The PDK used here is ASAP7 with modified .lib files: the timing, capacitance and power values were changed, while the .lef, .gds and wire RC files are unchanged. All results below are for the modified .lib, and differ from what the original PDK gives.

==> src/rtl/alu24_pkg.sv <==
// Shared definitions for the bit-serial 24-bit ALU.
// Holds the datapath width, the Ctrl encodings ({BNegate, Op[1:0]}) and the
// sequencer state enum. Imported by alu_bit_slice and alu24_serial.
package alu24_pkg;

    localparam int unsigned WIDTH = 24;
    localparam int unsigned CNT_W = $clog2(WIDTH);

    localparam logic [2:0] CTRL_AND = 3'b000;
    localparam logic [2:0] CTRL_OR  = 3'b001;
    localparam logic [2:0] CTRL_ADD = 3'b010;
    localparam logic [2:0] CTRL_SUB = 3'b110;
    localparam logic [2:0] CTRL_SLT = 3'b111;
    localparam logic [2:0] CTRL_XOR = 3'b011;

    // Slice-level op codes
    localparam logic [1:0] SOP_AND = 2'b00;
    localparam logic [1:0] SOP_OR  = 2'b01;
    localparam logic [1:0] SOP_ADD = 2'b10;
    localparam logic [1:0] SOP_X   = 2'b11;

    typedef enum logic [1:0] {
        ST_IDLE   = 2'd0,
        ST_SHIFT  = 2'd1,
        ST_FINISH = 2'd2
    } state_e;

endpackage

==> src/rtl/alu_bit_slice.sv <==
// One-bit ALU slice driven by the serial sequencer.
// Ports:
//   a, b      operand bits
//   binvert   invert b before use (subtract)
//   cin       carry in
//   less      pass-through bit for set-less-than style chains
//   op        00 AND, 01 OR, 10 ADD, 11 XOR/LESS (see below)
//   result    selected result bit
//   carry_out full-adder carry out (always computed)
// Macro ALU24_SERIAL_XOR_EN: op 11 with binvert=0 gives a ^ b; otherwise
// op 11 passes 'less' through.
module alu_bit_slice
    import alu24_pkg::*;
(
    input  logic       a,
    input  logic       b,
    input  logic       binvert,
    input  logic       cin,
    input  logic       less,
    input  logic [1:0] op,
    output logic       result,
    output logic       carry_out
);

    logic bb;
    logic sum;

    always_comb begin
        bb        = b ^ binvert;
        sum       = a ^ bb ^ cin;
        carry_out = (a & bb) | (a & cin) | (bb & cin);
    end

    always_comb begin
        result = 1'b0;
        case (op)
            SOP_AND: result = a & bb;
            SOP_OR:  result = a | bb;
            SOP_ADD: result = sum;
`ifdef ALU24_SERIAL_XOR_EN
            SOP_X:   result = binvert ? less : (a ^ bb);
`else
            SOP_X:   result = less;
`endif
            default: result = 1'b0;
        endcase
    end

endmodule

==> src/rtl/alu24_serial.sv <==
// Bit-serial 24-bit ALU sequencer. Captures a full-width operation, feeds one
// alu_bit_slice LSB-first for WIDTH cycles with registered carry feedback,
// then publishes the assembled result and flags with a one-cycle done pulse.
// Ports:
//   clk, rst    rising-edge clock, asynchronous active-high reset
//   start       request, accepted in IDLE or on the done cycle
//   a, b, ctrl  operands and {BNegate, Op[1:0]}, captured on acceptance
//   result      final result, held until the next done
//   carry_out   MSB carry (ADD/SUB only)
//   overflow    signed overflow (ADD/SUB/SLT only)
//   zero        result == 0
//   busy        high during the WIDTH shift cycles
//   done        one-cycle pulse, outputs valid from this cycle
// Macro ALU24_SERIAL_XOR_EN enables Ctrl 011 (XOR); otherwise it yields 0.
module alu24_serial
    import alu24_pkg::*;
(
    input  logic             clk,
    input  logic             rst,
    input  logic             start,
    input  logic [WIDTH-1:0] a,
    input  logic [WIDTH-1:0] b,
    input  logic [2:0]       ctrl,
    output logic [WIDTH-1:0] result,
    output logic             carry_out,
    output logic             overflow,
    output logic             zero,
    output logic             busy,
    output logic             done
);

    state_e state_q, state_d;

    logic [WIDTH-1:0] a_sh_q, b_sh_q;
    // Only WIDTH-1 bits are stored: the MSB comes live from the slice.
    logic [WIDTH-2:0] r_sh_q;
    logic [2:0]       ctrl_q;
    logic             carry_q;
    logic [CNT_W-1:0] bitcnt_q;

    logic [WIDTH-1:0] result_q;
    logic             cout_q, ovf_q, zero_q;

    logic       accept, last_bit;
    logic [1:0] slice_op;
    logic       slice_res, slice_cout;

    logic [WIDTH-1:0] res_full, res_fin;
    logic             msb_ovf, less_bit, cout_fin, ovf_fin;

    assign accept   = start && (state_q == ST_IDLE || state_q == ST_FINISH);
    assign last_bit = (state_q == ST_SHIFT) && (bitcnt_q == CNT_W'(WIDTH - 1));

    // SLT runs as a subtract through the adder path.
    assign slice_op = (ctrl_q == CTRL_SLT) ? SOP_ADD : ctrl_q[1:0];

    alu_bit_slice u_slice (
        .a         (a_sh_q[0]),
        .b         (b_sh_q[0]),
        .binvert   (ctrl_q[2]),
        .cin       (carry_q),
        .less      (1'b0),
        .op        (slice_op),
        .result    (slice_res),
        .carry_out (slice_cout)
    );

    // Final result/flags, evaluated while the MSB slice is active.
    always_comb begin
        res_full = {slice_res, r_sh_q};
        msb_ovf  = carry_q ^ slice_cout;
        less_bit = slice_res ^ msb_ovf;
        res_fin  = '0;
        cout_fin = 1'b0;
        ovf_fin  = 1'b0;
        case (ctrl_q)
            CTRL_AND, CTRL_OR: begin
                res_fin = res_full;
            end
            CTRL_ADD, CTRL_SUB: begin
                res_fin  = res_full;
                cout_fin = slice_cout;
                ovf_fin  = msb_ovf;
            end
            CTRL_SLT: begin
                res_fin = {{(WIDTH - 1){1'b0}}, less_bit};
                ovf_fin = msb_ovf;
            end
`ifdef ALU24_SERIAL_XOR_EN
            CTRL_XOR: begin
                res_fin = res_full;
            end
`endif
            default: begin
                res_fin = '0;
            end
        endcase
    end

    // State register
    always_ff @(posedge clk or posedge rst) begin
        if (rst) begin
            state_q <= ST_IDLE;
        end else begin
            state_q <= state_d;
        end
    end

    // Next-state logic
    always_comb begin
        state_d = state_q;
        case (state_q)
            ST_IDLE:   if (start) state_d = ST_SHIFT;
            ST_SHIFT:  if (last_bit) state_d = ST_FINISH;
            ST_FINISH: state_d = start ? ST_SHIFT : ST_IDLE;
            default:   state_d = ST_IDLE;
        endcase
    end

    // Outputs decoded from registered state only
    always_comb begin
        busy = (state_q == ST_SHIFT);
        done = (state_q == ST_FINISH);
    end

    // Datapath
    always_ff @(posedge clk or posedge rst) begin
        if (rst) begin
            a_sh_q   <= '0;
            b_sh_q   <= '0;
            r_sh_q   <= '0;
            ctrl_q   <= '0;
            carry_q  <= 1'b0;
            bitcnt_q <= '0;
            result_q <= '0;
            cout_q   <= 1'b0;
            ovf_q    <= 1'b0;
            zero_q   <= 1'b1;
        end else if (accept) begin
            a_sh_q   <= a;
            b_sh_q   <= b;
            ctrl_q   <= ctrl;
            carry_q  <= ctrl[2];
            bitcnt_q <= '0;
        end else if (state_q == ST_SHIFT) begin
            a_sh_q   <= {1'b0, a_sh_q[WIDTH-1:1]};
            b_sh_q   <= {1'b0, b_sh_q[WIDTH-1:1]};
            r_sh_q   <= {slice_res, r_sh_q[WIDTH-2:1]};
            carry_q  <= slice_cout;
            bitcnt_q <= bitcnt_q + 1'b1;
            if (last_bit) begin
                result_q <= res_fin;
                cout_q   <= cout_fin;
                ovf_q    <= ovf_fin;
                zero_q   <= (res_fin == '0);
            end
        end
    end

    assign result    = result_q;
    assign carry_out = cout_q;
    assign overflow  = ovf_q;
    assign zero      = zero_q;

endmodule

==> config.mk <==
export PLATFORM = asap7
export DESIGN_NAME = alu24_serial
export DESIGN_NICKNAME = d
export VERILOG_FILES = /design/src/rtl/alu24_pkg.sv /design/src/rtl/alu_bit_slice.sv /design/src/rtl/alu24_serial.sv
export SDC_FILE = /design/constraint.sdc
export NUM_CORES = 1
export LEC_CHECK = 0
export BUFFER_PORTS_ARGS = -buffer_cell BUFx2_ASAP7_75t_R
export CAP_MARGIN = 10
export CORE_ASPECT_RATIO = 1.25
export CORE_MARGIN = 2.5
export CORE_UTILIZATION = 50
export CORNER = TC
export DETAILED_ROUTE_END_ITERATION = 8
export PLACE_DENSITY = 0.69
export SYNTH_ARGS = -nofsm -noshare
export SYNTH_HDL_FRONTEND = slang
export SYNTH_HIERARCHICAL = 1
export SYNTH_MINIMUM_KEEP_SIZE = 0
export SYNTH_SLANG_ARGS = --single-unit
export TC_NLDM_LIB_FILES = /design/modified/asap7sc7p5t_AO_RVT_TT_nldm_211120.lib /design/modified/asap7sc7p5t_INVBUF_RVT_TT_nldm_220122.lib /design/modified/asap7sc7p5t_OA_RVT_TT_nldm_211120.lib /design/modified/asap7sc7p5t_SIMPLE_RVT_TT_nldm_211120.lib /design/modified/asap7sc7p5t_SEQ_RVT_TT_nldm_220123.lib
export TNS_END_PERCENT = 30
==> constraint.sdc <==
# times in ps, capacitances in fF
create_clock -name clk -period 1350 [get_ports clk]
set_input_delay 202.5 -clock clk [delete_from_list [all_inputs] [get_ports clk]]
set_output_delay 202.5 -clock clk [all_outputs]
set_load 3 [all_outputs]
==> asap7_excerpts/config.mk <==
# Some lines of asap7/config.mk
# The design's config.mk overrides what is set with ?=.
export DONT_USE_CELLS          = *x1p*_ASAP7* *xp*_ASAP7*
export DONT_USE_CELLS          += SDF* ICG*
export PLACE_DENSITY ?= 0.60
export MIN_ROUTING_LAYER       ?= M2
export MIN_CLK_ROUTING_LAYER   ?= M4
export MAX_ROUTING_LAYER       ?= M7
==> asap7_excerpts/tech.lef <==
# Some lines of asap7/lef/asap7_tech_1x_201209.lef
LAYER M1
  TYPE ROUTING ;
  DIRECTION VERTICAL ;
  PITCH 0.036 ;
  WIDTH 0.018 ;
END M1
LAYER M2
  TYPE ROUTING ;
  DIRECTION HORIZONTAL ;
  WIDTH 0.018 ;
  PITCH 0.045 0.036 ;
END M2
LAYER M3
  TYPE ROUTING ;
  DIRECTION VERTICAL ;
  PITCH 0.036 ;
  WIDTH 0.018 ;
END M3
LAYER M4
  TYPE ROUTING ;
  DIRECTION HORIZONTAL ;
  PITCH 0.048 ;
  WIDTH 0.024 ;
END M4
LAYER M5
  TYPE ROUTING ;
  DIRECTION VERTICAL ;
  PITCH 0.048 ;
  WIDTH 0.024 ;
END M5
LAYER M6
  TYPE ROUTING ;
  DIRECTION HORIZONTAL ;
  PITCH 0.064 ;
  WIDTH 0.032 ;
END M6
LAYER M7
  TYPE ROUTING ;
  DIRECTION VERTICAL ;
  PITCH 0.064 ;
  WIDTH 0.032 ;
  TYPE ROUTING ;
  DIRECTION VERTICAL ;
END M7
# Some lines of asap7/lef/asap7sc7p5t_28_R_1x_220121a.lef
SITE asap7sc7p5t
  CLASS CORE ;
  SIZE 0.054 BY 0.270 ;
END asap7sc7p5t
==> asap7_excerpts/setRC.tcl <==
# Some lines of asap7/setRC.tcl
# Resistance in kohm and capacitance in fF, per um of wire. Final timing uses extracted values instead.
set_layer_rc -layer M2 -resistance 4.62311E-02 -capacitance 1.84542E-01
set_layer_rc -layer M3 -resistance 3.63251E-02 -capacitance 1.53955E-01
set_layer_rc -layer M4 -resistance 2.03083E-02 -capacitance 1.89434E-01
set_layer_rc -layer M5 -resistance 1.93005E-02 -capacitance 1.71593E-01
set_layer_rc -layer M6 -resistance 1.18619E-02 -capacitance 1.76146E-01
set_layer_rc -layer M7 -resistance 1.25311E-02 -capacitance 1.47030E-01
set_wire_rc -signal -resistance 3.23151E-02 -capacitance 1.73323E-01
set_wire_rc -clock -resistance 5.13971E-02 -capacitance 1.44549E-01
==> asap7_excerpts/modified/cells.lib <==
/* Modified .lib (not the original ASAP7 values) */
/* Excerpt of the modified library that the flow read. It holds, for a selection of cell families,
   the type with the most total area after synthesis of the first run. It also covers part of the
   worst setup path after layout of the first run. Delay tables are given for some arcs of that
   path, cut to the rows and columns near its slews and loads. Where several tables fit an arc's
   edges, the slowest sets its delay; tables that set no delay on this path are left out. Further
   tables are examples, with their first few index points only. All files have the units and
   conditions of the first. Other cells, attributes and tables are omitted. */
/* /design/modified/asap7sc7p5t_AO_RVT_TT_nldm_211120.lib (modified) */
library (asap7sc7p5t_AO_RVT_TT_nldm_211120) {
  delay_model : table_lookup;
  capacitive_load_unit (1,ff);
  leakage_power_unit : "1pW";
  time_unit : "1ps";
  voltage_unit : "1V";
  nom_voltage : 0.7;
  lu_table_template (delay_template_7x7_x1) {
    variable_1 : input_net_transition;
    variable_2 : total_output_net_capacitance;
  }
  power_lut_template (power_template_7x7_x1) {
    variable_1 : input_transition_time;
    variable_2 : total_output_net_capacitance;
  }
  cell (AO21x1_ASAP7_75t_R) {
    area : 0.08748;
    leakage_power () {
      value : 134.68;
    }
    pin (Y) {
      direction : output;
      function : "(A1 * A2) + (B)";
      internal_power () {
        related_pin : "B";
        when : "(!A1 * !A2)";
        rise_power (power_template_7x7_x1) {
          index_1 ("5, 10, 20");
          index_2 ("0.72, 1.44");
          values ( \
            "0.0778254, 0.080947", \
            "0.0746222, 0.0775675", \
            "0.0714837, 0.073966" \
          );
        }
      }
    }
    pin (A1) {
      direction : input;
      capacitance : 0.500422;
      rise_capacitance : 0.500422;
      fall_capacitance : 0.492731;
    }
    pin (A2) {
      direction : input;
      capacitance : 0.513018;
      rise_capacitance : 0.513018;
      fall_capacitance : 0.512649;
    }
    pin (B) {
      direction : input;
      capacitance : 0.513663;
      rise_capacitance : 0.508059;
      fall_capacitance : 0.513663;
    }
  }
  cell (AOI22x1_ASAP7_75t_R) {
    area : 0.1458;
    pin (Y) {
      direction : output;
      function : "(!A1 * !B1) + (!A1 * !B2) + (!A2 * !B1) + (!A2 * !B2)";
      timing () {
        related_pin : "B1";
        timing_sense : negative_unate;
        timing_type : combinational;
        when : "(!A1 * A2 * B2)";
        cell_rise (delay_template_7x7_x1) {
          index_1 ("10, 20, 40");
          index_2 ("0.72, 1.44, 2.88");
          values ( \
            "17.4566, 21.0087, 28.038", \
            "20.7655, 24.4042, 31.43", \
            "25.972, 30.181, 38.0112" \
          );
        }
      }
    }
    pin (A1) {
      direction : input;
      capacitance : 0.964125;
      rise_capacitance : 0.964125;
      fall_capacitance : 0.948321;
    }
    pin (A2) {
      direction : input;
      capacitance : 1.08492;
      rise_capacitance : 1.08487;
      fall_capacitance : 1.08492;
    }
    pin (B1) {
      direction : input;
      capacitance : 0.87971;
      rise_capacitance : 0.87971;
      fall_capacitance : 0.878861;
    }
    pin (B2) {
      direction : input;
      capacitance : 1.00922;
      rise_capacitance : 0.996606;
      fall_capacitance : 1.00922;
    }
  }
}
/* /design/modified/asap7sc7p5t_INVBUF_RVT_TT_nldm_220122.lib (modified) */
library (asap7sc7p5t_INVBUF_RVT_TT_nldm_211120) {
  lu_table_template (delay_template_7x7_x1) {
    variable_1 : input_net_transition;
    variable_2 : total_output_net_capacitance;
  }
  cell (BUFx2_ASAP7_75t_R) {
    area : 0.0729;
    leakage_power () {
      value : 242.838;
    }
    pin (Y) {
      direction : output;
      function : "A";
      timing () {
        related_pin : "A";
        timing_sense : positive_unate;
        timing_type : combinational;
        cell_rise (delay_template_7x7_x1) {
          index_1 ("5, 10, 20");
          index_2 ("1.44, 2.88");
          values ( \
            "21.4239, 25.6184", \
            "23.6727, 27.7791", \
            "27.7596, 31.8938" \
          );
        }
      }
    }
    pin (A) {
      direction : input;
      capacitance : 0.491537;
      rise_capacitance : 0.491537;
      fall_capacitance : 0.491492;
    }
  }
  cell (INVx1_ASAP7_75t_R) {
    area : 0.04374;
    leakage_power () {
      value : 55.7631;
    }
    pin (Y) {
      direction : output;
      function : "!A";
      timing () {
        related_pin : "A";
        timing_sense : negative_unate;
        timing_type : combinational;
        cell_fall (delay_template_7x7_x1) {
          index_1 ("80, 160");
          index_2 ("1.44, 2.88");
          values ( \
            "39.6089, 55.4383", \
            "52.169, 74.0904" \
          );
        }
      }
    }
    pin (A) {
      direction : input;
      capacitance : 0.576533;
      rise_capacitance : 0.576533;
      fall_capacitance : 0.576272;
    }
  }
}
/* /design/modified/asap7sc7p5t_OA_RVT_TT_nldm_211120.lib (modified) */
library (asap7sc7p5t_OA_RVT_TT_nldm_211120) {
  lu_table_template (delay_template_7x7_x1) {
    variable_1 : input_net_transition;
    variable_2 : total_output_net_capacitance;
  }
  cell (OA21x2_ASAP7_75t_R) {
    area : 0.10206;
    pin (Y) {
      direction : output;
      function : "(A1 * B) + (A2 * B)";
      timing () {
        related_pin : "B";
        timing_sense : positive_unate;
        timing_type : combinational;
        when : "(A1 * !A2)";
        cell_fall (delay_template_7x7_x1) {
          index_1 ("5, 10, 20");
          index_2 ("1.44, 2.88, 5.76");
          values ( \
            "28.407, 33.4263, 42.0847", \
            "31.433, 36.4476, 45.1041", \
            "37.4766, 42.4912, 51.1815" \
          );
        }
      }
    }
    pin (A1) {
      direction : input;
      capacitance : 0.504762;
      rise_capacitance : 0.497902;
      fall_capacitance : 0.504762;
    }
    pin (A2) {
      direction : input;
      capacitance : 0.532251;
      rise_capacitance : 0.531371;
      fall_capacitance : 0.532251;
    }
    pin (B) {
      direction : input;
      capacitance : 0.521115;
      rise_capacitance : 0.521115;
      fall_capacitance : 0.514251;
    }
  }
  cell (OAI21x1_ASAP7_75t_R) {
    area : 0.11664;
    leakage_power () {
      value : 254.955;
    }
    pin (Y) {
      direction : output;
      function : "(!A1 * !A2) + (!B)";
    }
    pin (A1) {
      direction : input;
      capacitance : 1.01228;
      rise_capacitance : 1.01228;
      fall_capacitance : 0.998316;
    }
    pin (A2) {
      direction : input;
      capacitance : 0.866772;
      rise_capacitance : 0.866772;
      fall_capacitance : 0.866704;
    }
    pin (B) {
      direction : input;
      capacitance : 1.13813;
      rise_capacitance : 1.13618;
      fall_capacitance : 1.13813;
    }
  }
}
/* /design/modified/asap7sc7p5t_SIMPLE_RVT_TT_nldm_211120.lib (modified) */
library (asap7sc7p5t_SIMPLE_RVT_TT_nldm_211120) {
  lu_table_template (delay_template_7x7_x1) {
    variable_1 : input_net_transition;
    variable_2 : total_output_net_capacitance;
  }
  power_lut_template (power_template_7x7_x1) {
    variable_1 : input_transition_time;
    variable_2 : total_output_net_capacitance;
  }
  cell (AND3x1_ASAP7_75t_R) {
    area : 0.08748;
    leakage_power () {
      value : 134.011;
    }
    pin (Y) {
      direction : output;
      function : "(A * B * C)";
      timing () {
        related_pin : "A";
        timing_sense : positive_unate;
        timing_type : combinational;
        cell_rise (delay_template_7x7_x1) {
          index_1 ("5, 10, 20");
          index_2 ("0.72, 1.44");
          values ( \
            "36.1403, 42.3812", \
            "38.2784, 44.5974", \
            "43.0074, 49.1448" \
          );
        }
      }
      internal_power () {
        related_pin : "C";
        rise_power (power_template_7x7_x1) {
          index_1 ("5, 10");
          index_2 ("0.72, 1.44");
          values ( \
            "0.0865348, 0.0903096", \
            "0.0836892, 0.087291" \
          );
        }
      }
    }
    pin (A) {
      direction : input;
      capacitance : 0.631038;
      rise_capacitance : 0.630339;
      fall_capacitance : 0.631038;
    }
    pin (B) {
      direction : input;
      capacitance : 0.591726;
      rise_capacitance : 0.591726;
      fall_capacitance : 0.578978;
    }
    pin (C) {
      direction : input;
      capacitance : 0.59095;
      rise_capacitance : 0.59095;
      fall_capacitance : 0.577026;
    }
  }
  cell (FAx1_ASAP7_75t_R) {
    area : 0.20412;
    leakage_power () {
      value : 248.261;
    }
    pin (CON) {
      direction : output;
      function : "(!A * !B) + (!A * !CI) + (!B * !CI)";
    }
    pin (SN) {
      direction : output;
      function : "(A * B * !CI) + (A * !B * CI) + (!A * B * CI) + (!A * !B * !CI)";
      timing () {
        related_pin : "CI";
        timing_sense : positive_unate;
        timing_type : combinational;
        when : "(A * !B)";
        cell_rise (delay_template_7x7_x1) {
          index_1 ("20, 40");
          index_2 ("0.72, 1.44");
          values ( \
            "54.2219, 72.5327", \
            "61.6794, 80.9645" \
          );
        }
      }
    }
    pin (A) {
      direction : input;
      capacitance : 1.75388;
      rise_capacitance : 1.75036;
      fall_capacitance : 1.75388;
    }
    pin (B) {
      direction : input;
      capacitance : 1.91684;
      rise_capacitance : 1.91603;
      fall_capacitance : 1.91684;
    }
    pin (CI) {
      direction : input;
      capacitance : 1.43468;
      rise_capacitance : 1.43261;
      fall_capacitance : 1.43468;
    }
  }
  cell (NAND2x1_ASAP7_75t_R) {
    area : 0.08748;
    leakage_power () {
      value : 119.519;
    }
    pin (Y) {
      direction : output;
      function : "(!A) + (!B)";
      timing () {
        related_pin : "A";
        timing_sense : negative_unate;
        timing_type : combinational;
        cell_rise (delay_template_7x7_x1) {
          index_1 ("5, 10");
          index_2 ("0.72, 1.44");
          values ( \
            "10.896, 14.0084", \
            "12.6971, 15.9117" \
          );
        }
      }
    }
    pin (A) {
      direction : input;
      capacitance : 0.980281;
      rise_capacitance : 0.980281;
      fall_capacitance : 0.944431;
    }
    pin (B) {
      direction : input;
      capacitance : 0.980428;
      rise_capacitance : 0.978955;
      fall_capacitance : 0.980428;
    }
  }
  cell (NOR2x1_ASAP7_75t_R) {
    area : 0.08748;
    leakage_power () {
      value : 129.659;
    }
    pin (Y) {
      direction : output;
      function : "(!A * !B)";
      timing () {
        related_pin : "A";
        timing_sense : negative_unate;
        timing_type : combinational;
        cell_fall (delay_template_7x7_x1) {
          index_1 ("40, 80");
          index_2 ("0.72, 1.44");
          values ( \
            "26.2583, 31.8854", \
            "35.5053, 42.6423" \
          );
        }
      }
    }
    pin (A) {
      direction : input;
      capacitance : 1.05143;
      rise_capacitance : 1.01193;
      fall_capacitance : 1.05143;
    }
    pin (B) {
      direction : input;
      capacitance : 1.06804;
      rise_capacitance : 1.06804;
      fall_capacitance : 1.06545;
    }
  }
  cell (OR3x1_ASAP7_75t_R) {
    area : 0.08748;
    leakage_power () {
      value : 125.459;
    }
    pin (Y) {
      direction : output;
      function : "(A) + (B) + (C)";
      timing () {
        related_pin : "B";
        timing_sense : positive_unate;
        timing_type : combinational;
        cell_fall (delay_template_7x7_x1) {
          index_1 ("20, 40");
          index_2 ("0.72, 1.44, 2.88");
          values ( \
            "37.469, 41.8094, 48.99", \
            "42.8901, 47.2834, 54.523" \
          );
        }
      }
    }
    pin (A) {
      direction : input;
      capacitance : 0.715726;
      rise_capacitance : 0.715726;
      fall_capacitance : 0.713189;
    }
    pin (B) {
      direction : input;
      capacitance : 0.669205;
      rise_capacitance : 0.655509;
      fall_capacitance : 0.669205;
    }
    pin (C) {
      direction : input;
      capacitance : 0.669551;
      rise_capacitance : 0.654577;
      fall_capacitance : 0.669551;
    }
  }
  cell (TIEHIx1_ASAP7_75t_R) {
    area : 0.04374;
    leakage_power () {
      value : 1.06974;
    }
    pin (H) {
      direction : output;
      function : "1";
    }
  }
  cell (XNOR2x2_ASAP7_75t_R) {
    area : 0.16038;
    leakage_power () {
      value : 439.959;
    }
    pin (Y) {
      direction : output;
      function : "(A * B) + (!A * !B)";
    }
    pin (A) {
      direction : input;
      capacitance : 1.21582;
      rise_capacitance : 1.21049;
      fall_capacitance : 1.21582;
    }
    pin (B) {
      direction : input;
      capacitance : 1.17544;
      rise_capacitance : 1.17544;
      fall_capacitance : 1.04471;
    }
  }
  cell (XOR2x2_ASAP7_75t_R) {
    area : 0.16038;
    pin (Y) {
      direction : output;
      function : "(A * !B) + (!A * B)";
      timing () {
        related_pin : "B";
        timing_sense : negative_unate;
        timing_type : combinational;
        when : "A";
        cell_rise (delay_template_7x7_x1) {
          index_1 ("40, 80");
          index_2 ("1.44, 2.88, 5.76");
          values ( \
            "69.7851, 75.9546, 86.3626", \
            "83.2026, 89.2634, 99.6635" \
          );
        }
      }
    }
    pin (A) {
      direction : input;
      capacitance : 1.15105;
      rise_capacitance : 1.04893;
      fall_capacitance : 1.15105;
    }
    pin (B) {
      direction : input;
      capacitance : 1.21504;
      rise_capacitance : 1.21504;
      fall_capacitance : 1.20542;
    }
  }
}
/* /design/modified/asap7sc7p5t_SEQ_RVT_TT_nldm_220123.lib (modified) */
library (asap7sc7p5t_SEQ_RVT_TT_nldm_220123) {
  lu_table_template (delay_template_7x7) {
    variable_1 : input_net_transition;
    variable_2 : total_output_net_capacitance;
  }
  power_lut_template (passive_power_template_7x1) {
    variable_1 : input_transition_time;
  }
  cell (DFFASRHQNx1_ASAP7_75t_R) {
    area : 0.37908;
    leakage_power () {
      value : 291.441;
    }
    pin (QN) {
      direction : output;
      function : "IQN";
      timing () {
        related_pin : "CLK";
        timing_sense : non_unate;
        timing_type : rising_edge;
        cell_rise (delay_template_7x7) {
          index_1 ("20, 40, 80, 160");
          index_2 ("2.88, 5.76");
          values ( \
            "135.281, 162.5", \
            "146.039, 173.266", \
            "161.291, 188.518", \
            "182.008, 209.239" \
          );
        }
      }
    }
    pin (CLK) {
      direction : input;
      capacitance : 0.569366;
      rise_capacitance : 0.569366;
      fall_capacitance : 0.567148;
      internal_power () {
        when : "(!D * !RESETN * !SETN * !QN)";
        rise_power (passive_power_template_7x1) {
          index_1 ("5, 10");
          values ( \
            "0.152198, 0.150542" \
          );
        }
      }
    }
    pin (D) {
      direction : input;
      capacitance : 0.690865;
      rise_capacitance : 0.690865;
      fall_capacitance : 0.687269;
    }
    pin (RESETN) {
      direction : input;
      capacitance : 0.909942;
      rise_capacitance : 0.909942;
      fall_capacitance : 0.906909;
    }
    pin (SETN) {
      direction : input;
      capacitance : 1.32772;
      rise_capacitance : 1.32501;
      fall_capacitance : 1.32772;
    }
    ff (IQN,IQNN) {
      clear : "!SETN";
      clocked_on : "CLK";
      next_state : "!D";
      preset : "!RESETN";
    }
  }
}
# results with the modified .lib
# The excerpt's cells in the synthesized netlist of the first run
# lib_cell n total_area_um2
set synth_cells_by_type {}
lappend synth_cells_by_type {DFFASRHQNx1 109 41.320}
lappend synth_cells_by_type {AO21x1 54 4.724}
lappend synth_cells_by_type {AND3x1 47 4.112}
lappend synth_cells_by_type {BUFx2 40 2.916}
lappend synth_cells_by_type {INVx1 65 2.843}
lappend synth_cells_by_type {OAI21x1 24 2.799}
lappend synth_cells_by_type {OR3x1 27 2.362}
lappend synth_cells_by_type {OA21x2 10 1.021}
lappend synth_cells_by_type {NAND2x1 6 0.525}
lappend synth_cells_by_type {NOR2x1 6 0.525}
lappend synth_cells_by_type {XNOR2x2 2 0.321}
lappend synth_cells_by_type {XOR2x2 2 0.321}
lappend synth_cells_by_type {FAx1 1 0.204}
lappend synth_cells_by_type {AOI22x1 1 0.146}
lappend synth_cells_by_type {TIEHIx1 1 0.044}
lappend synth_cells_by_type {{other types (18)} 102 12.612}
lappend synth_cells_by_type {{all cells} 497 76.793}

# Worst setup path after layout of the first run, arc by arc
# Loads are pin plus wire capacitance. Wire resistance can move a delay away from a plain table lookup.
dict set report layout_launch {
  path_kind {reg2reg}
  launch_clk_at_ps 85.1
}
# lib_cell arc edge_in_out input_wire_delay_ps input_transition_ps fanout load_fF arc_delay_ps t_out_ps
set layout_path_arcs {}
lappend layout_path_arcs {DFFASRHQNx1 {CLK to QN} {rise to rise} 0.0 40.6 5 3.73 154.1 239.2}
lappend layout_path_arcs {INVx1 {A to Y} {rise to fall} 0.2 91.6 2 1.97 47.4 286.8}
lappend layout_path_arcs {XOR2x2 {B to Y} {fall to rise} 0.3 56.5 2 2.44 79.5 366.6}
lappend layout_path_arcs {FAx1 {CI to SN} {rise to rise} 0.1 28.5 1 1.07 66.3 433.0}
lappend layout_path_arcs {NOR2x1 {A to Y} {rise to fall} 0.1 68.5 1 0.70 32.6 465.7}
lappend layout_path_arcs {OR3x1 {B to Y} {fall to fall} 0.0 31.8 1 0.58 39.8 505.6}
lappend layout_path_arcs {OA21x2 {B to Y} {fall to fall} 0.0 13.9 2 1.16 32.8 538.4}
lappend layout_path_arcs {INVx1 {A to Y} {fall to rise} 0.1 20.3 3 2.91 35.6 574.1}
lappend layout_path_arcs {XNOR2x2 {A to Y} {rise to fall} 0.2 50.2 1 0.78 69.1 643.4}
lappend layout_path_arcs {OR4x1 {D to Y} {fall to fall} 0.1 15.9 2 1.52 52.2 695.7}
lappend layout_path_arcs {AOI22x1 {B1 to Y} {fall to rise} 0.2 25.9 1 0.82 22.8 718.7}
dict set report layout_capture {
  arrival_ps 718.8
  t_required_ps 1402.4
  path_slack_ps 683.6
}

# results with the modified .lib
==> results of run 1 <==
==> path summary, 6_finish.rpt <==
check | start | end | slack [ps]
max | ctrl_q[2]$_DFFE_PP0P_ | result[0]$_DFFE_PP0P_ | 684
max reg2reg | ctrl_q[2]$_DFFE_PP0P_ | result[0]$_DFFE_PP0P_ | 684
min in group asynchronous | rst | a_sh_q[11]$_DFFE_PP0P_ | 108
min reg2reg | r_sh_q[0]$_DFFE_PP0P_ | r_sh_q[0]$_DFFE_PP0P_ | 105
max in group asynchronous | rst | bitcnt_q[0]$_DFFE_PP0P_ | 1033
min | r_sh_q[0]$_DFFE_PP0P_ | r_sh_q[0]$_DFFE_PP0P_ | 105
==> power groups by stage <==
stage	Clock [µW]	Sequential (µW)	Combinational, µW
6_report	49.0	117	160
5_1_grt	52.5	120	171
4_1_cts	49.4	117	162
2_1_floorplan	0	114	143
3_3_place_gp	0	118	159
3_5_place_dp	0	120	161
==> cell type report <==
type / count / share of cell area, %
clock buffers: 9 / 1.03
multi-input cells: 275 / 32.5
well taps: 100 / 3.27
clock inverters: 7 / 0.670
repair buffers: 88 / 7.35
tie cells: 110 / 5.39
inverters: 67 / 3.46
flip-flops and latches: 109 / 46.3
==> state kept, by name (all words and copies together), names as in the netlist, 2 cells and up <==
name,flops
a_sh_q,24
b_sh_q,24
bitcnt_q,5
ctrl_q,3
r_sh_q,23
result,24
state_q,2
==> through the flow <==
step / instances / util (%)
final: 765 / 60.0
after CTS: 765 / 60.0
after global placement: 749 / 59.0
after floorplan: 605 / -
after detailed placement: 749 / 59.0
after global routing: 765 / 60.0
==> layout by cell type (no fill, tap or decap), types with 2 or more instances in the layout <==
cell         synthesis  layout
AND2x2               4       4
AND3x1              47      47
AND4x1               7       7
AND5x1               2       2
AO21x1              54      54
AO221x1              2       2
AO32x1              25      25
AOI211x1            20      20
AOI21x1             25      25
BUFx2               40      82
BUFx3                3       5
BUFx4                0       9
DFFASRHQNx1        109     109
INVx1               65      64
INVx3                0       2
INVx4                0       3
INVx5                0       3
NAND2x1              6       6
NOR2x1               6       6
OA21x2              10      10
OAI21x1             24      24
OR2x2                5       5
OR3x1               27      27
TIEHIx1              1     109
XNOR2x2              2       2
XOR2x2               2       2
==> cell families after synthesis <==
kind of cell	count (synthesis)
xor gates and xnor gates	4
AOI/OAI and AO/OA	162
adders and majority gates	2
other	2
and+or+nand+nor	107
buffers and inverters	111
DFF	109
==> per-layer routing <==
layer	routed length, µm	up-vias
M7	0	-
M6	0	0
M5	88	0
M4	175	59
M3	735	273
M2	542	2932
M1	-	1934
==> worst max-delay path: cells and delay by family, from the launching register on <==
| family | cells | cell delay (ps) |
|---|---|---|
| AO/OA/AOI/OAI | 2 | 56 |
| XOR/XNOR | 2 | 149 |
| adder cells (fa/ha/maj) | 1 | 66 |
| buffers and inverters | 2 | 83 |
| flip-flops | 1 | 154 |
| AND/OR/NAND/NOR | 3 | 125 |
==> metrics.md, run 1 <==
| Metric | Value |
|---|---|
| Top cells by area, synth | DFFASRHQNx1, AO21x1, AND3x1, AOI211x1, BUFx2 |
| TritonCTS clock tree | built |
| Post-CTS Setup Bufs | 0 |
| CP max-delay cell | DFFASRHQNx1 |
| Worst Setup End Kind | register |
| Avg Inst Size Synth | 0.155 µm² |
| Multi-input gate area | 29.0 µm² |
| Max-Cap Viols | 0 |
| Area grow syn2layout | 16.2% |
| Core Rows | 50 |
| Top cell by count, worst path | INVx1 |
| DRT antenna net count | 0 |
| Setup violations, final | 0 |
| Synth cell types | 33 |
| WHS | 105 ps |
| Critical Path Fanout Max | 5 |
| Hold Vio Cnt, Final | 0 |
| DRT iter0 DRCs | 201 |
| M2 Use GR | 13.0% |
| Sequential power share | 35.9% |
| Number of H-tree levels | 3 |
| Placed Area | 87.7 µm² |
| Post-synthesis simple-gate area fraction | 12.5% |
| Fillers | 818 |
| Worst path arrival time | 719 ps |
| Hold_buf cts | 0 |
| Setup WS pre-CTS | 691 ps |
| # IOs | 83 |
| Area leader, netlist | DFFASRHQNx1 |
| P_int | 166 µW |
| Core area | 149 µm² |
| Largest net degree at the start of global routing | 74 |
| Post-synthesis compound-gate area fraction | 24.0% |
| Nets | 715 |
| Gr ovfl total | 0 |
| PortBufs | 82 |
| Switch Pwr | 160 µW |
| Status | finished clean |
| Clock-pin slew on the worst setup and hold paths | 43 ps |
| CTS sink cnt | 109 |
| Slew HR | 33.6% |
| Clk buf depth | 2 |
| Top-count cell post-synth | DFFASRHQNx1 |
| Routed vias/inst | 6.79 |
| Kind of critical path | register to register |
| Clock power frac | 15.0% |
| # diodes | 0 |
| Ys async rst share | 100% |
| Share of layout cells above drive strength 1 | 19.8% |
| TritonCTS buffer count | 9 |
| Pwr Density | 3660 mW/mm² |
| Die area | 303 µm² |
| DRT Pass-1 Iters | 4 |
| Peak Freq | 1500 MHz |
| RSZ-0062 raised after global routing | false |
| Sum Neg Setup Slack | 0 ps |
| Clock latency on the worst-skew pair | 88 ps |
| Vias in the first global route | 4770 |
| Drt wl/cell | 2.02 µm |
| GR Util M4 | 2.83% |
| Yosys reg bits | 109 |
| Ys Warns | 33 |
| Period minus WS final | 666 ps |
| Register Area | 41.3 µm² |
| Global-route usage over all layers | 6.06% |
| Worst Reg-to-Reg Cells | 10 |
| Ys flop type | DFFASRHQNx1 |
| Mapped Cells | 497 |
| Gpl congestion | 0.519 |
| Post-synth top cells | DFFASRHQNx1, INVx1, AO21x1, AND3x1, BUFx2 |
| Final Max Slew Viols | 0 |
| Peak VDD IR | 0.00165 V |
| GR M3 Demand/Resource | 11.3% |
| Actual slew at the worst max-slew pin | 213 ps |
| Worst setup margin | 684 ps |
| Slowest stage delay, CP | 154 ps |
| Design area | 89.3 µm² |
| Worst Path Required | 1402 ps |
| P_leak | 0.0722 µW |
| Total power | 327 µW |
| Global routing's busiest layer | M2 |
| Main combinational cell family by area after synthesis | compound AO/OA/AOI/OAI gates |
| First-pass GRT wire length | 2450 µm |
| Final WL | 1540 µm |
| Worst hold path class | register to register |
| Post-synth top area share | 53.8% |
| Startpoint types | register |
| Seq/Total Area, Yosys | 53.8% |
| Initial Util | 51.6% |
| Clk root buf | BUFx4 |
| DRC | 0 |
| Syn Std Cell Area | 76.8 µm² |
| Comb power frac | 49.1% |
| Die Width | 16.1 µm |
| Sw Ratio | 49.1% |
| Tcrit/Tclk final | 49.4% |
| Via count | 5198 |
| CP Cell Sequence | INVx1, XOR2x2, FAx1, NOR2x1, OR3x1, OA21x2, INVx1, XNOR2x2, OR4x1, AOI22x1 |
| Xor and xnor fraction of the mapped netlist area | 0.835% |
| Adder-Cell Fraction of Synth Area | 0.437% |
| Post-DP HPWL | 1060 µm |
| Die height | 18.9 µm |
| Post_cts resized | 0 |
| Clock skew | 7.36 ps |
| Hold path depth | 1 |
Power figures use the tool's default switching activity.
==> run 2, diff against run 1 <==
ABC_AREA = 1   (was unset)
PLACE_DENSITY = 0.72   (was 0.69)
clock period = 540 ps   (was 1350 ps; I/O delays follow)
# results with the modified .lib
==> run 2 against run 1 <==
  * Clock skew rose by 0.23 ps
  * Sequential power rose by 130%
  * Worst setup slack got worse by 670 ps
  * Critical endpoint is now zero$_DFFE_PP1P_
  * Non-clock buffer count rose by 47
  * Utilization rose by 1.3 points
  * Synthesized cell count rose by 18%
  * Critical path depth rose by 5
  * Sequential share of layout area fell by 4.4 points
  * Critical path type unchanged
==> metrics.md, run 2 <==
| Metric | Value |
|---|---|
| Ys Warns | 33 (unchanged) |
| Nets | 831 (was 715) |
| P_leak | 0.0863 µW (was 0.0722 µW) |
| Most common cell after layout, fill and taps aside | BUFx2 |
| Setup violations, final | 0 (unchanged) |
| RSZ-0062 raised after global routing | true (was false) |
| Setup WS pre-CTS | -18.7 ps (was 691 ps) |
| Area leader, netlist | DFFASRHQNx1 (unchanged) |
| Inst Count DP | 837 (was 749) |
| Slowest stage delay, CP | 139 ps (was 154 ps) |
| TritonCTS clock tree | built (unchanged) |
| Share of layout cells above drive strength 1 | 22.3% (was 19.8%) |
| Startpoint types | register (unchanged) |
| Global-route usage over all layers | 6.08% (was 6.06%) |
| Clk buf depth | 2 (unchanged) |
| Final instance count without filler cells | 885 (was 765) |
| Die height | 19.4 µm (was 18.9 µm) |
| Yosys reg bits | 109 (unchanged) |
| Synth cell types | 26 (was 33) |
| # IOs | 83 (unchanged) |
| Status | finished clean (unchanged) |
| Sum Neg Setup Slack | 0 ps (unchanged) |
| Worst hold path class | primary input to asynchronous set/reset pin (was register to register) |
| DRT iter0 DRCs | 308 (was 201) |
| Post-DP HPWL | 1160 µm (was 1060 µm) |
| Most frequent cells in the layout | BUFx2, DFFASRHQNx1, TIEHIx1, NOR2x1, INVx1 (was DFFASRHQNx1, TIEHIx1, BUFx2, INVx1, AO21x1) |
| Area grow syn2layout | 19.1% (was 16.2%) |
| Ys async rst share | 100% (unchanged) |
| Worst Reg-to-Reg Cells | 15 (was 10) |
| Worst setup margin | 16.8 ps (was 684 ps) |
| Post-synth top cells | DFFASRHQNx1, NOR2x1, INVx1, AO21x1, BUFx2 (was DFFASRHQNx1, INVx1, AO21x1, AND3x1, BUFx2) |
| Initial Util | 51.5% (was 51.6%) |
| CP Cell Sequence | INVx2, INVx2, NAND2x1, NAND2x1, FAx1, NAND2x1, NAND2x1, NAND2x2, BUFx6f, NAND3x1, NAND3x1, NAND3x1, NOR2x1, NAND2x1, NAND2x1 (was INVx1, XOR2x2, FAx1, NOR2x1, OR3x1, OA21x2, INVx1, XNOR2x2, OR4x1, AOI22x1) |
| Actual slew at the worst max-slew pin | 247 ps (was 213 ps) |
| Worst Path Required | 596 ps (was 1402 ps) |
| First-pass GRT wire length | 2570 µm (was 2450 µm) |
| PortBufs | 82 (unchanged) |
| Core area | 161 µm² (was 149 µm²) |
| TritonCTS buffer count | 9 (unchanged) |
| DRT antenna net count | 0 (unchanged) |
| Final WL | 1570 µm (was 1540 µm) |
| Peak Freq | 1910 MHz (was 1500 MHz) |
| Largest net degree at the start of global routing | 71 (was 74) |
| Via count | 5530 (was 5198) |
| Slew HR | 22.8% (was 33.6%) |
| Final Max Slew Viols | 0 (unchanged) |
| # diodes | 0 (unchanged) |
| Worst Setup End Kind | register (unchanged) |
| DRT Pass-1 Iters | 5 (was 4) |
| Vias in the first global route | 5196 (was 4770) |
| Critical Path Fanout Max | 3 (was 5) |
| Ys flop type | DFFASRHQNx1 (unchanged) |
| Die Width | 16.5 µm (was 16.1 µm) |
| Design area | 98.6 µm² (was 89.3 µm²) |
| Clock-pin slew on the worst setup and hold paths | 43 ps (about the same) |
| CTS sink cnt | 109 (unchanged) |
| Seq/Total Area, Yosys | 49.9% (was 53.8%) |
| Clk root buf | BUFx4 (unchanged) |
| Pwr Density | 9280 mW/mm² (was 3660 mW/mm²) |
| Die area | 320 µm² (was 303 µm²) |
| Period minus WS final | 523 ps (was 666 ps) |
| Peak VDD IR | 0.00299 V (was 0.00165 V) |
| Total power | 915 µW (was 327 µW) |
| Worst path arrival time | 579 ps (was 719 ps) |
| Top cell by count, worst path | NAND2x1 (was INVx1) |
| Mapped Cells | 584 (was 497) |
| Gr ovfl total | 0 (unchanged) |
| Syn Std Cell Area | 82.8 µm² (was 76.8 µm²) |
| Kind of critical path | register to register (unchanged) |
| Clock skew | 7.60 ps (was 7.36 ps) |
| Clock latency on the worst-skew pair | 89 ps (was 88 ps) |
| Placed Area | 94.0 µm² (was 87.7 µm²) |
| Number of H-tree levels | 3 (unchanged) |
| Drt wl/cell | 1.78 µm (was 2.02 µm) |
| Tcrit/Tclk final | 96.9% (was 49.4%) |
| Top-count cell post-synth | DFFASRHQNx1 (unchanged) |
| Core Rows | 52 (was 50) |
| CP max-delay cell | DFFASRHQNx1 (unchanged) |
| Gpl congestion | 0.524 (was 0.519) |
| DRC | 0 (unchanged) |
| Hold Vio Cnt, Final | 0 (unchanged) |
| Routed vias/inst | 6.25 (was 6.79) |
| Max-Cap Viols | 0 (unchanged) |
| Post-synth top area share | 49.9% (was 53.8%) |
| Avg Inst Size Synth | 0.142 µm² (was 0.155 µm²) |
| Top cells by area, synth | DFFASRHQNx1, NOR2x1, AO21x1, OAI21x1, BUFx2 (was DFFASRHQNx1, AO21x1, AND3x1, AOI211x1, BUFx2) |
[run 2: cell types whose count changed after synthesis, sizes merged, moves of 22 or more]
cell,change
NOR2,+99
AND3,-46
NAND2,+29
INV,+24
OR3,-24
AO221,+22
[run 2: repair_timing]
action,in CTS,in global routing
gates resized for setup,3,3
pin swaps,0,6
hold endpoints to repair,20,15
setup endpoints to repair,2,2
setup buffers,0,3
hold buffers,20,9
[run 2: area by class of cell]
cell class / count / area (µm²)
clock inverter: 7 / 1.09
multi-input combinational: 320 / 32.7
fill: 850 / 62.2
sequential: 109 / 41.3
tap: 104 / 3.03
inverter: 91 / 4.27
tie: 110 / 4.81
timing repair buffer: 135 / 10.4
clock buffer: 9 / 0.919
[run 2: per-stage QoR]
step           utilization (%)  hold slack (ps)
2_1_floorplan                -             85.1
3_3_place_gp              58.5              108
3_5_place_dp              58.5              108
4_1_cts                   60.7            0.436
5_1_grt                   61.3             11.5
6_report                  61.3             13.8
[run 2: report_power, final]
| part | leakage [µW] | switching [µW] | internal (µW) |
|---|---|---|---|
| logic | 0.0662 | 318 | 197 |
| registers | 0.0173 | 83.2 | 188 |
| clock network | 0.00288 | 95.8 | 32.6 |
[run 2: kinds of logic after synthesis]
family / count (synthesis) / synth area share, %
other cells: 2 / 0.106
simple gates: 152 / 17.0
compound gates: 167 / 22.2
fa+ha+maj: 1 / 0.247
flops: 109 / 49.9
buf+inv: 153 / 10.5
[run 2: path summary, 6_finish.rpt]
path	start	to	slack (ps)
worst max-delay path	ctrl_q[2]$_DFFE_PP0P_	zero$_DFFE_PP1P_	17
worst min-delay path	rst	result[0]$_DFFE_PP0P_	14
worst max register to register	ctrl_q[2]$_DFFE_PP0P_	zero$_DFFE_PP1P_	17
worst min register to register	a_sh_q[12]$_DFFE_PP0P_	a_sh_q[12]$_DFFE_PP0P_	107
max in group asynchronous	rst	b_sh_q[18]$_DFFE_PP0P_	368
min in group clk	ctrl[0]	ctrl_q[0]$_DFFE_PP0P_	18
[run 2: worst max-delay path, delay by kind of cell (launching register included)]
kind,cells,cell delay (ps)
and+or+nand+nor,11,197
DFF,1,139
buffers and inverters,3,84
adders and majority gates,1,69
[run 2: per-layer routing]
| layer | share of wire [%] | track usage (%) | wire (µm) | vias to the layer above |
|---|---|---|---|---|
| M1 | - | - | - | 2121 |
| M2 | 35 | 13.1 | 547 | 3052 |
| M7 | 0 | 0 | 0 | - |
| M5 | 4.7 | 2.54 | 74 | 0 |
| M4 | 12 | 2.75 | 184 | 52 |
| M6 | 0 | 0 | 0 | 0 |
| M3 | 49 | 11.5 | 766 | 305 |
==> run 3, diff against run 2 <==
CORE_UTILIZATION = 37   (was 50)
PLACE_DENSITY = 0.56   (was 0.72)
# results with the modified .lib
==> run 3 against run 2 <==
  * Worst hold slack got worse by 6.1 ps
  * Maximum frequency grew 0.21%
  * Clock-buffer cell count grew 1
==> metrics.md, run 3 (synthesized netlist as in run 2, its figures left out) <==
| Metric | Value |
|---|---|
| Total power | 907 µW (was 915 µW) |
| PortBufs | 82 (unchanged) |
| Period minus WS final | 522 ps (was 523 ps) |
| Area grow syn2layout | 19.4% (was 19.1%) |
| Placed Area | 94.5 µm² (was 94.0 µm²) |
| TritonCTS buffer count | 9 (unchanged) |
| # IOs | 83 (unchanged) |
| Die height | 21.7 µm (was 19.4 µm) |
| Max-Cap Viols | 0 (unchanged) |
| Startpoint types | register (unchanged) |
| Tcrit/Tclk final | 96.7% (was 96.9%) |
| Setup WS pre-CTS | -17.1 ps (was -18.7 ps) |
| Drt wl/cell | 1.83 µm (was 1.78 µm) |
| DRT iter0 DRCs | 116 (was 308) |
| Number of H-tree levels | 3 (unchanged) |
| Clk root buf | BUFx4 (unchanged) |
| P_leak | 0.0860 µW (was 0.0863 µW) |
| Routed vias/inst | 6.08 (was 6.25) |
| Die area | 399 µm² (was 320 µm²) |
| Final WL | 1650 µm (was 1570 µm) |
| Hold Vio Cnt, Final | 0 (unchanged) |
| TritonCTS clock tree | built (unchanged) |
| Comb power frac | 55.8% (was 56.3%) |
| Die Width | 18.4 µm (was 16.5 µm) |
| Largest net degree at the start of global routing | 61 (was 71) |
| Post-DP HPWL | 1210 µm (was 1160 µm) |
| RSZ-0062 raised after global routing | true (unchanged) |
| Design area | 98.8 µm² (was 98.6 µm²) |
| CTS sink cnt | 109 (unchanged) |
| Status | finished clean (unchanged) |
| P_int | 415 µW (was 418 µW) |
| Global-route usage over all layers | 4.95% (was 6.08%) |
| Sum Neg Setup Slack | 0 ps (unchanged) |
| Initial Util | 37.7% (was 51.5%) |
| Switch Pwr | 492 µW (was 497 µW) |
| Clock-pin slew on the worst setup and hold paths | 45 ps (was 43 ps) |
| Sequential power share | 30.0% (was 29.7%) |
| Pwr Density | 9180 mW/mm² (was 9280 mW/mm²) |
| Worst Path Required | 595 ps (was 596 ps) |
| Most frequent cells in the layout | BUFx2, DFFASRHQNx1, TIEHIx1, NOR2x1, INVx1 (unchanged) |
| First-pass GRT wire length | 2610 µm (was 2570 µm) |
| DRT antenna net count | 0 (unchanged) |
| WHS | 7.77 ps (was 13.8 ps) |
| Clk buf depth | 2 (unchanged) |
| Worst hold path class | primary input to register (was primary input to asynchronous set/reset pin) |
| Fillers | 1146 (was 850) |
| Worst Setup End Kind | register (unchanged) |
| Most common cell after layout, fill and taps aside | BUFx2 (unchanged) |
| Peak VDD IR | 0.00344 V (was 0.00299 V) |
| Core Rows | 61 (was 52) |
| Setup violations, final | 0 (unchanged) |
| Gr ovfl total | 0 (unchanged) |
| Clock power frac | 14.2% (was 14.0%) |
| Share of layout cells above drive strength 1 | 22.0% (was 22.3%) |
| Sw Ratio | 54.3% (about the same) |
| Worst setup margin | 17.9 ps (was 16.8 ps) |
| DRC | 0 (unchanged) |
| Clock skew | 7.16 ps (was 7.60 ps) |
| Actual slew at the worst max-slew pin | 229 ps (was 247 ps) |
| Gpl congestion | 0.522 (was 0.524) |
| Worst path arrival time | 577 ps (was 579 ps) |
| Via count | 5468 (was 5530) |
| Final Max Slew Viols | 0 (unchanged) |
| # diodes | 0 (unchanged) |
| Critical Path Fanout Max | 3 (unchanged) |
| Vias in the first global route | 5050 (was 5196) |
| DRT Pass-1 Iters | 4 (was 5) |
| Clock latency on the worst-skew pair | 90 ps (was 89 ps) |
| Slew HR | 28.4% (was 22.8%) |
| Peak Freq | 1920 MHz (was 1910 MHz) |
| Kind of critical path | register to register (unchanged) |
| Core area | 220 µm² (was 161 µm²) |
| Nets | 829 (was 831) |
run 3: cell count changes in the layout (fill, tap and decap cells not counted):
cell and change:
INVx5 -3, AND2x2 +1, AND2x4 -1, BUFx10 +1, BUFx2 -1, BUFx6f -1
CKINVDCx5p33 -1, CKINVDCx6p67 +1, INVx4 +1
run 3: final timing paths:
| check | slack, ps | cells past startpoint | from | end |
|---|---|---|---|---|
| max | 18 | 13 | ctrl_q[2]$_DFFE_PP0P_ | result[0]$_DFFE_PP0P_ |
| min | 8 | 2 | start | b_sh_q[23]$_DFFE_PP0P_ |
| max reg2reg | 18 | 13 | ctrl_q[2]$_DFFE_PP0P_ | result[0]$_DFFE_PP0P_ |
| min reg2reg | 107 | 1 | a_sh_q[10]$_DFFE_PP0P_ | a_sh_q[10]$_DFFE_PP0P_ |
| max in group asynchronous | 365 | 4 | rst | b_sh_q[20]$_DFFE_PP0P_ |
| min in group asynchronous | 12 | 3 | rst | overflow$_DFFE_PP0P_ |
run 3: final cells by class:
| type | count | area, µm² | area share, % |
|---|---|---|---|
| flip-flops and latches | 109 | 41.3 | 41.8 |
| clock buffers | 10 | 1.12 | 1.14 |
| well taps | 122 | 3.56 | 3.60 |
| clock inverters | 5 | 0.904 | 0.915 |
| inverters | 91 | 4.27 | 4.32 |
| tie cells | 110 | 4.81 | 4.87 |
| repair buffers | 133 | 10.1 | 10.3 |
| multi-input cells | 320 | 32.7 | 33.1 |
run 3: layer usage:
metal | vias to the layer above | global-route usage [%] | wire length, µm
M7 | - | 0 | 0
M6 | 0 | 0 | 0
M5 | 0 | 1.89 | 76
M4 | 47 | 2.42 | 157
M3 | 270 | 9.17 | 763
M2 | 3034 | 10.9 | 650
M1 | 2117 | - | -
run 3: power by group through the flow:
stage	combinational, µW	clock, µW	sequential [µW]
finish	506	129	272
global route	540	139	280
CTS	505	132	273
detailed placement	501	0	276
global placement	497	0	275
floorplan	449	0	268
run 3: stage by stage:
step / utilization, % / cells
after floorplan: - / 692
after global placement: 43.0 / 855
after detailed placement: 43.0 / 855
after CTS: 44.7 / 891
after global routing: 45.0 / 900
final: 45.0 / 900
run 3: critical path, cell delays in order, from the launching register on:
cell and delay (ps):
DFFASRHQNx1 139, INVx2 39, INVx2 19, NAND2x1 22, NAND2x1 15, FAx1 67, NAND2x1 26, NAND2x1 17
NAND2x2 21, INVx4 18, NAND3x1 21, NAND3x1 16, NAND3x1 20, OA21x2 48
run 3: what timing repair did:
item / CTS / global route
endpoints found under the setup margin: 2 / 2
setup buffers: 0 / 2
cloned: 0 / 0
hold buffers: 21 / 7
pin swaps: 0 / 4
resized for setup: 2 / 3
hold endpoints to repair: 29 / 7
